==> config.mk <==
export PLATFORM = asap7
export DESIGN_NAME = uart_frame_rx
export DESIGN_NICKNAME = d
export VERILOG_FILES = /design/src/rtl/uart_frame_pkg.sv /design/src/rtl/uart_frame_buf.sv /design/src/rtl/uart_frame_rx.sv
export SDC_FILE = /design/constraint.sdc
export NUM_CORES = 1
export LEC_CHECK = 0
export ABC_CLOCK_PERIOD_IN_PS = 909
export BUFFER_PORTS_ARGS = -buffer_cell BUFx2_ASAP7_75t_R
export CAP_MARGIN = 20
export CORE_AREA = 0.8 0.8 19.1 19.3
export CORNER = WC
export DETAILED_ROUTE_END_ITERATION = 10
export DIE_AREA = 0 0 19.9 20.1
export PLACE_DENSITY = 0.68
export SYNTH_ARGS = -nofsm -noshare
export SYNTH_HDL_FRONTEND = slang
export SYNTH_HIERARCHICAL = 1
export SYNTH_MINIMUM_KEEP_SIZE = 0
export SYNTH_SLANG_ARGS = --single-unit
==> constraint.sdc <==
# times in ps, capacitances in fF
create_clock -name clk_4x -period 909 [get_ports clk_4x]
set_input_delay 45.45 -clock clk_4x [delete_from_list [all_inputs] [get_ports clk_4x]]
set_output_delay 45.45 -clock clk_4x [all_outputs]
set_load 0.5 [all_outputs]
==> src/rtl/uart_frame_pkg.sv <==
`default_nettype none
// ============================================================================
// Module   : uart_frame_pkg
// Brief    : Shared states, error codes and defaults for the UART frame decoder.
// Revision : 1.0 - initial release
// ============================================================================
package uart_frame_pkg;

   typedef enum logic [2:0] {
      HUNT    = 3'd0,
      LEN     = 3'd1,
      PAYLOAD = 3'd2,
      CSUM    = 3'd3,
      DRAIN   = 3'd4
   } state_t;

   localparam logic [1:0] ERR_BAD_LEN = 2'd1;
   localparam logic [1:0] ERR_BAD_SUM = 2'd2;
   localparam logic [1:0] ERR_TIMEOUT = 2'd3;

   localparam logic [7:0] SYNC_DEFAULT = 8'h55;

   function automatic logic [7:0] sum8(input logic [7:0] a, input logic [7:0] b);
      return a + b;
   endfunction

endpackage
`default_nettype wire

==> src/rtl/uart_frame_buf.sv <==
`default_nettype none
// ============================================================================
// Module   : uart_frame_buf
// Brief    : DEPTHx8 payload store, one synchronous write and one async read.
// Revision : 1.0 - initial release
// ============================================================================
module uart_frame_buf #(
   parameter int DEPTH = 16,
   parameter int AW    = 4
) (
   input  logic          clk,
   input  logic          wr_en,
   input  logic [AW-1:0] wr_addr,
   input  logic [7:0]    wr_data,
   input  logic [AW-1:0] rd_addr,
   output logic [7:0]    rd_data
);

   logic [7:0] mem_q [DEPTH];

   // Contents are deliberately unreset; only validated frames are ever read.
   always_ff @(posedge clk) begin
      if (wr_en) begin
         mem_q[wr_addr] <= wr_data;
      end
   end

   assign rd_data = mem_q[rd_addr];

endmodule
`default_nettype wire

==> src/rtl/uart_frame_rx.sv <==
`default_nettype none
// ============================================================================
// Module   : uart_frame_rx
// Brief    : Sync hunt, length-prefixed payload capture, checksum gate, replay.
// Revision : 1.0 - initial release
// ============================================================================
module uart_frame_rx
   import uart_frame_pkg::*;
#(
   parameter int         MAX_LEN = 16,
   parameter logic [7:0] SYNC    = SYNC_DEFAULT,
   parameter int         TIMEOUT = 1024
) (
   input  logic       clk_4x,
   input  logic       rst_n,
   input  logic [7:0] in_data,
   input  logic       in_valid,
   output logic [7:0] out_data,
   output logic       out_valid,
   output logic       out_last,
   input  logic       out_ready,
   output logic       frame_ok,
   output logic       frame_err,
   output logic [1:0] err_code,
   output logic       overrun
);

   localparam int              AW        = (MAX_LEN > 1) ? $clog2(MAX_LEN) : 1;
   localparam int              CW        = $clog2(TIMEOUT + 1);
   localparam logic [7:0]      MAX_LEN_B = 8'(MAX_LEN);
   localparam logic [CW-1:0]   TO_LAST   = CW'(TIMEOUT - 1);

   state_t        state_q, state_d;
   logic [AW-1:0] last_idx_q, last_idx_d;
   logic [AW-1:0] wr_ptr_q, wr_ptr_d;
   logic [AW-1:0] rd_ptr_q, rd_ptr_d;
   logic [7:0]    sum_q, sum_d;
   logic [CW-1:0] tmo_q, tmo_d;
   logic          frame_ok_q, frame_ok_d;
   logic          frame_err_q, frame_err_d;
   logic [1:0]    err_code_q, err_code_d;
   logic          overrun_q, overrun_d;

   logic          buf_we;
   logic [7:0]    rd_byte;
   logic          tmo_hit;
   logic          is_last;
   logic          handshake;

   uart_frame_buf #(
      .DEPTH (MAX_LEN),
      .AW    (AW)
   ) u_buf (
      .clk     (clk_4x),
      .wr_en   (buf_we),
      .wr_addr (wr_ptr_q),
      .wr_data (in_data),
      .rd_addr (rd_ptr_q),
      .rd_data (rd_byte)
   );

   // The counter holds 1 in the cycle after an accepted byte, so it reads
   // "cycles since the strobe" and expiry lands TIMEOUT cycles later.
   assign tmo_hit   = (tmo_q >= TO_LAST);
   assign out_valid = (state_q == DRAIN);
   assign is_last   = (rd_ptr_q == last_idx_q);
   assign out_last  = out_valid && is_last;
   assign out_data  = out_valid ? rd_byte : 8'h00;
   assign handshake = out_valid && out_ready;

   always_comb begin
      state_d     = state_q;
      last_idx_d  = last_idx_q;
      wr_ptr_d    = wr_ptr_q;
      rd_ptr_d    = rd_ptr_q;
      sum_d       = sum_q;
      tmo_d       = tmo_q;
      frame_ok_d  = 1'b0;
      frame_err_d = 1'b0;
      err_code_d  = 2'd0;
      overrun_d   = 1'b0;
      buf_we      = 1'b0;

      if ((state_q == LEN || state_q == PAYLOAD || state_q == CSUM) && !in_valid) begin
         if (tmo_hit) begin
            frame_err_d = 1'b1;
            err_code_d  = ERR_TIMEOUT;
            state_d     = HUNT;
            tmo_d       = '0;
         end else begin
            tmo_d = tmo_q + CW'(1);
         end
      end

      case (state_q)
         HUNT: begin
            tmo_d = '0;
            if (in_valid && in_data == SYNC) begin
               state_d = LEN;
               tmo_d   = CW'(1);
            end
         end
         LEN: begin
            if (in_valid) begin
               if (in_data == 8'h00 || in_data > MAX_LEN_B) begin
                  frame_err_d = 1'b1;
                  err_code_d  = ERR_BAD_LEN;
                  state_d     = HUNT;
                  tmo_d       = '0;
               end else begin
                  last_idx_d = AW'(in_data - 8'd1);
                  sum_d      = in_data;
                  wr_ptr_d   = '0;
                  state_d    = PAYLOAD;
                  tmo_d      = CW'(1);
               end
            end
         end
         PAYLOAD: begin
            if (in_valid) begin
               buf_we   = 1'b1;
               sum_d    = sum8(sum_q, in_data);
               wr_ptr_d = wr_ptr_q + AW'(1);
               tmo_d    = CW'(1);
               if (wr_ptr_q == last_idx_q) begin
                  state_d = CSUM;
               end
            end
         end
         CSUM: begin
            if (in_valid) begin
               tmo_d = '0;
               if (sum8(sum_q, in_data) == 8'h00) begin
                  frame_ok_d = 1'b1;
                  rd_ptr_d   = '0;
                  state_d    = DRAIN;
               end else begin
                  frame_err_d = 1'b1;
                  err_code_d  = ERR_BAD_SUM;
                  state_d     = HUNT;
               end
            end
         end
         DRAIN: begin
            // No backpressure upstream: anything arriving now is lost.
            if (in_valid) begin
               overrun_d = 1'b1;
            end
            if (handshake) begin
               rd_ptr_d = rd_ptr_q + AW'(1);
               if (is_last) begin
                  state_d = HUNT;
               end
            end
         end
         default: begin
            state_d = HUNT;
         end
      endcase
   end

   always_ff @(posedge clk_4x or negedge rst_n) begin
      if (!rst_n) begin
         state_q     <= HUNT;
         last_idx_q  <= '0;
         wr_ptr_q    <= '0;
         rd_ptr_q    <= '0;
         sum_q       <= 8'h00;
         tmo_q       <= '0;
         frame_ok_q  <= 1'b0;
         frame_err_q <= 1'b0;
         err_code_q  <= 2'd0;
         overrun_q   <= 1'b0;
      end else begin
         state_q     <= state_d;
         last_idx_q  <= last_idx_d;
         wr_ptr_q    <= wr_ptr_d;
         rd_ptr_q    <= rd_ptr_d;
         sum_q       <= sum_d;
         tmo_q       <= tmo_d;
         frame_ok_q  <= frame_ok_d;
         frame_err_q <= frame_err_d;
         err_code_q  <= err_code_d;
         overrun_q   <= overrun_d;
      end
   end

   assign frame_ok  = frame_ok_q;
   assign frame_err = frame_err_q;
   assign err_code  = err_code_q;
   assign overrun   = overrun_q;

endmodule
`default_nettype wire

==> impl_metrics.toml, run 1 <==
[run_status]
outcome = "completed"

[critical_path]
startpoint_type = "flip-flop"
path_class = "reg2out"
worst_setup_path_end_kind = "primary output"
cp_max_fo = 42
crit_path_top_delay_cell = "DFFASRHQNx1"
worst-endpoint-required_ps = 864
crit_arrival_ps = 740
critPathMaxStageDelay_ps = 134
crit_chain = "INVx4 -> BUFx3 -> NAND2x1 -> OA211x2 -> OA33x2 -> AND2x4 -> AND2x2 -> BUFx2"

[timing]
finalClockSkew_ps = 8.78
grt_setup_unrepaired = "false"
finalSetupTns_ps = 0
fmax_mhz = 1270
layout_min_cycle_time_ps = 786
worstMarginPinSlew_ps = 237
setup_viol = 0
hold_slack_ps = 2.14
max-slew-margin-rel = 0.260
finalCritPeriodShare = 0.865
slew_viol_final = 0
hold_violations = 0

[grt]
grt_max_degree = 48
grt_use_total = 0.0742
grt_first_pass_wirelength_um = 3780
overflow = 0
grt_pass1_vias = 7269

[clock_tree]
htreeDepth = 4
clockBufferDepth = 2
clk_pin_slew_ps = 31
tritoncts = "done"
cts_made_buffers = 17
cts_setup_buffers = 0
clk_latency_ps = 129
clock-root-buffer = "BUFx4"
cts_sinks = 167

[yosys]
synth-seq-cells = 167
netlist_area_um2 = 131
ys.flop_type = "DFFHQNx1"
syn_inst = 989
yosys-top-cells-area = "DFFHQNx1 (28%), NAND2x1 (13%), DFFASRHQNx1 (11%), OA21x2 (8.0%), OA211x2 (6.3%)"
async_reset_ff_frac = 0.234
synth_top_area_share = 0.284
yosysTopAreaCell = "DFFHQNx1"
synth.distinct_cells = 46
ys_warn_count = 33
syn_avg_cell_area_um2 = 0.133
yosysSeqAreaShare = 0.396

[detailed_routing]
drt-pass1-iter-count = 4
drc_errors = 0
dr_total_vias = 8325
ant_nets = 0
routedWlPerCell_um = 2.09
drtIter0Drc = 312
wl_um = 2430
vias_per_cell = 7.18

[flow_run]
max_cap_violations = 0

[placement]
io_buffers = 26
globalplace.congestion = 0.557
dpl.hpwl_um = 1550

[floorplan]
core-area_um2 = 335
die_h_um = 20.1
start_util = 0.392
rows = 68
ios = 27
die_area_um2 = 400
die_w_um = 19.9

[power_and_ir_drop]
peakVddDrop_v = 0.00168
p_leak_nw = 1620
p_per_area_nw_per_um2 = 3510

[final_layout]
syn_to_final_growth_pct = 4.45
drive_gt1_frac = 0.347
antennaDiodeCount = 0
nets = 1023

[min_path]
min_path_type = "in2reg"
sequential cells by signal, indices dropped and copies added (netlist names):
name         flops
u_buf/mem_q    128
tmo_q           11
sum_q            8
last_idx_q       4
rd_ptr_q         4
wr_ptr_q         4
state_q          3
err_code         2
frame_err        1
frame_ok         1
overrun          1
routing by layer:
layer | vias to the layer above | wire length [um] | global-route usage | share of wire
M1 | 3287 | - | - | -
M2 | 4600 | 1060 | 0.193 | 0.44
M3 | 410 | 1140 | 0.140 | 0.47
M4 | 28 | 197 | 0.0159 | 0.081
M5 | 0 | 27 | 0.0144 | 0.011
M6 | 0 | 0 | 0 | 0
M7 | - | 0 | 0 | 0
logic make-up (layout without fill, tap and decap cells):
group | count (synthesis) | count (layout) | synth area share
AOI/OAI and AO/OA | 262 | 262 | 0.218
DFF | 167 | 167 | 0.396
xor gates and xnor gates | 27 | 27 | 0.0332
buffers and inverters | 190 | 186 | 0.111
other | 1 | 39 | 0.000333
adders and majority gates | 4 | 4 | 0.00455
and+or+nand+nor | 338 | 338 | 0.236
cell usage after synthesis (3+ instances only):
library cell  number
AO221x1            3
OAI21x1            8
OA211x2           71
NAND2x1          188
AND2x4             8
DFFHQNx1         128
OR3x2              3
XNOR2x2           20
DFFASRHQNx1       39
AOI21x1            4
NOR2x2             3
AO21x1            40
XOR2x2             5
BUFx6f            32
OR3x1             16
OR2x2             10
AO21x2             8
BUFx3             10
BUFx12f            8
AND4x1             5
INVx2              4
MAJx2              3
AND3x1            23
INVx1            110
OR4x1             10
AND2x2            21
NOR2x1            39
OR5x1              6
OA21x2           103
OA33x2            16
BUFx2             25
cell usage in the layout (no fill, tap or decap), types with 4 or more instances in the layout:
cell type / netlist / routed
AND2x2: 21 / 21
AND2x4: 8 / 8
AND3x1: 23 / 23
AND4x1: 5 / 5
AO21x1: 40 / 40
AO21x2: 8 / 8
AOI21x1: 4 / 4
BUFx10: 0 / 16
BUFx2: 25 / 37
CKINVDCx8: 0 / 6
DFFASRHQNx1: 39 / 39
DFFHQNx1: 128 / 128
INVx1: 110 / 109
INVx2: 4 / 4
NAND2x1: 188 / 188
NOR2x1: 39 / 39
OA211x2: 71 / 71
OA21x2: 103 / 103
OA33x2: 16 / 16
OAI21x1: 8 / 8
OR2x2: 10 / 10
OR3x1: 16 / 16
OR4x1: 10 / 10
OR5x1: 6 / 6
TIEHIx1: 1 / 39
XNOR2x2: 20 / 20
XOR2x2: 5 / 5
path summary, 6_finish.rpt:
check,endpoint,slack [ps],depth (start not counted),startpoint
setup reg to reg,u_buf/mem_q[9][1],233,7,state_q[2]
setup / recovery,out_data[1],123,8,rd_ptr_q[1]
min in group asynchronous,sum_q[4],6,5,rst_n
hold reg to reg,tmo_q[9],86,1,tmo_q[9]
max in group asynchronous,last_idx_q[3],788,5,rst_n
hold / removal,u_buf/mem_q[2][7],2,2,in_data[7]
repair_timing:
item	4_1_cts	5_1_grt
resized for setup	0	0
endpoints found under the hold margin	13	0
hold buffers	8	0
endpoints found under the setup margin	0	0
critical path, delay by kind of cell, from the launching register on:
kind / cells / cell delay (ps)
compound gates: 2 / 124
simple gates: 3 / 95
flops: 1 / 134
buf+inv: 3 / 241
through the flow:
stage / utilization / std cells / power [mW] / setup WS (ps) / instance area, um2
6_report: 0.410 / 1159 / 0.482 / 123 / 137
5_1_grt: 0.410 / 1159 / 0.497 / 96.2 / 137
4_1_cts: 0.410 / 1159 / 0.484 / 124 / 137
3_5_place_dp: 0.388 / 1119 / 0.335 / 242 / 130
3_3_place_gp: 0.388 / 1119 / 0.335 / 252 / 130
2_1_floorplan: - / 1027 / 0.318 / 339 / 133
report_power, final:
group | internal, mW | switching [mW]
Clock | 0.0727 | 0.0795
Combinational | 0.0787 | 0.0809
Sequential | 0.163 | 0.00591
area by class of cell:
class	instances	area, um2
clock buffers	18	3.48
clock inverters	14	3.25
fillers	1628	198
inverters	115	5.16
multi-input cells	631	64.7
flip-flops and latches	167	52.1
well taps	136	3.97
tie cells	39	1.71
repair buffers	39	2.90
(Power assumes the default switching activity.)
==> inputs of run 2 (changes only) <==
- CORE_AREA: 0.8 0.8 19.1 19.3 -> 0.8 0.8 21.9 22.1
- DIE_AREA: 0 0 19.9 20.1 -> 0 0 22.7 22.9
- PLACE_DENSITY: 0.68 -> 0.57
- SLEW_MARGIN: default -> 20
==> run 2 against run 1 <==
  * Global-route usage decreased by 1.5 points
  * First-iteration DRC count decreased by 40%
  * Sequential power barely moved
  * Worst hold slack gained 8.0 ps
  * Register-to-register slack worse by 11 ps
  * Count of clock-buffer cells in the layout is 4 higher
  * Cell count up 1.8%
  * Combinational power hardly changed
  * Flip-flop and latch count did not move
  * Core utilization down 9.8 points
  * Setup slack gained 6.3 ps
  * Clock power grew 6%
  * Largest cell class unchanged
  * Largest power group unchanged
==> impl_metrics.toml, run 2 (synthesis results as in run 1) <==
[floorplan]
die_w_um = 22.7
start_util = 0.296
core-area_um2 = 444
die_h_um = 22.9
rows = 78
die_area_um2 = 520
ios = 27

[placement]
pre_cts_ws_ps = 233
globalplace.congestion = 0.549
dpl.hpwl_um = 1650
placed_cell_area_um2 = 131
io_buffers = 26

[critical_path]
critPathMaxStageDelay_ps = 132
crit_buf_inv = 3
startpoint_type = "flip-flop"
worst_setup_path_end_kind = "primary output"
crit_chain = "INVx4 -> BUFx5 -> NAND2x1 -> OA211x2 -> OA33x2 -> AND2x4 -> AND2x2 -> BUFx2"
crit_path_top_delay_cell = "DFFASRHQNx1"
crit_arrival_ps = 734
ff2ff_path_depth = 7
path_delay_family = "buffers and inverters"
cp_max_fo = 60
crit_cells = 8
path_class = "reg2out"
worst-endpoint-required_ps = 864

[final_layout]
drive_gt1_frac = 0.348
largest_reg_flops = 128
nets = 1024
postLayoutCellArea_um2 = 138
final_cell_mix = "NAND2x1 (188), DFFHQNx1 (128), INVx1 (109), OA21x2 (103), OA211x2 (71)"
top_regs = "u_buf/mem_q x128, tmo_q x11, sum_q x8"
syn_to_final_growth_pct = 5.09
final_common_cell = "NAND2x1"
top_register = "u_buf/mem_q"
antennaDiodeCount = 0

[run_status]
outcome = "completed"

[detailed_routing]
dr_total_vias = 8330
routedWlPerCell_um = 2.15
ant_nets = 0
drt-pass1-iter-count = 4
vias_per_cell = 7.06
wl_um = 2540
drc_errors = 0
drtIter0Drc = 188

[clock_tree]
cts_resized = 0
clk_latency_ps = 127
tritoncts = "done"
clk_pin_slew_ps = 28
cts_made_buffers = 17
clock-root-buffer = "BUFx4"
htreeDepth = 4
clockBufferDepth = 2
cts_sinks = 167

[timing]
max-slew-margin-rel = 0.242
finalCritPeriodShare = 0.858
setup_viol = 0
fin_ws_ps = 129
hold_violations = 0
worstMarginPinSlew_ps = 242
layout_min_cycle_time_ps = 780
hold_slack_ps = 10.1
fmax_mhz = 1280
finalSetupTns_ps = 0
slew_viol_final = 0
grt_setup_unrepaired = "false"
finalClockSkew_ps = 8.73

[grt]
grt_max_degree = 61
grt_use_total = 0.0593
overflow = 0
grt-busiest-layer = "M2"
use_m4 = 0.0165
grt_pass1_vias = 7353
grt_first_pass_wirelength_um = 3920
m2_usage = 0.160
grt.m3_usage = 0.105

[flow_run]
max_cap_violations = 0

[power_and_ir_drop]
p_per_area_nw_per_um2 = 3580
peakVddDrop_v = 0.00151
p_leak_nw = 1640

[min_path]
hold_depth = 2
min_path_type = "in2reg"
-- run 2: path summary, 6_finish.rpt --
kind	startpoint	end	slack [ps]
setup / recovery	rd_ptr_q[1]	out_data[4]	129
hold / removal	in_data[6]	u_buf/mem_q[5][6]	10
setup reg to reg	state_q[2]	u_buf/mem_q[8][7]	222
hold reg to reg	tmo_q[9]	tmo_q[9]	87
max in group asynchronous	rst_n	rd_ptr_q[1]	809
min in group asynchronous	rst_n	sum_q[4]	16
-- run 2: cell type report --
type | count | area, um2
Tap cell | 156 | 4.55
Clock inverter | 10 | 2.33
Timing Repair Buffer | 40 | 3.03
Sequential cell | 167 | 52.1
Clock buffer | 22 | 4.53
Inverter | 115 | 5.16
Tie cell | 39 | 1.71
Fill cell | 1965 | 305
Multi-Input combinational cell | 631 | 64.7
-- run 2: what timing repair did --
action,in CTS,in global routing
endpoints found under the setup margin,0,0
hold endpoints to repair,19,0
hold buffers,8,0
setup buffers,0,0
-- run 2: power by group --
part | switching (mW) | internal, mW
Clock | 0.0726 | 0.0879
Sequential | 0.00594 | 0.163
Combinational | 0.0832 | 0.0798
-- run 2: metal layers --
metal / part of all wire / routed length (um) / vias up
M7: 0 / 0 / -
M4: 0.062 / 158 / 26
M5: 0.010 / 26 / 0
M2: 0.48 / 1220 / 4719
M3: 0.45 / 1130 / 295
M1: - / - / 3290
M6: 0 / 0 / 0
-- run 2: through the flow --
step / util / total power [mW] / cells
detailed placement: 0.295 / 0.339 / 1140
global route: 0.311 / 0.510 / 1180
floorplan: - / 0.318 / 1027
finish: 0.311 / 0.494 / 1180
CTS: 0.311 / 0.498 / 1180
global placement: 0.295 / 0.339 / 1140
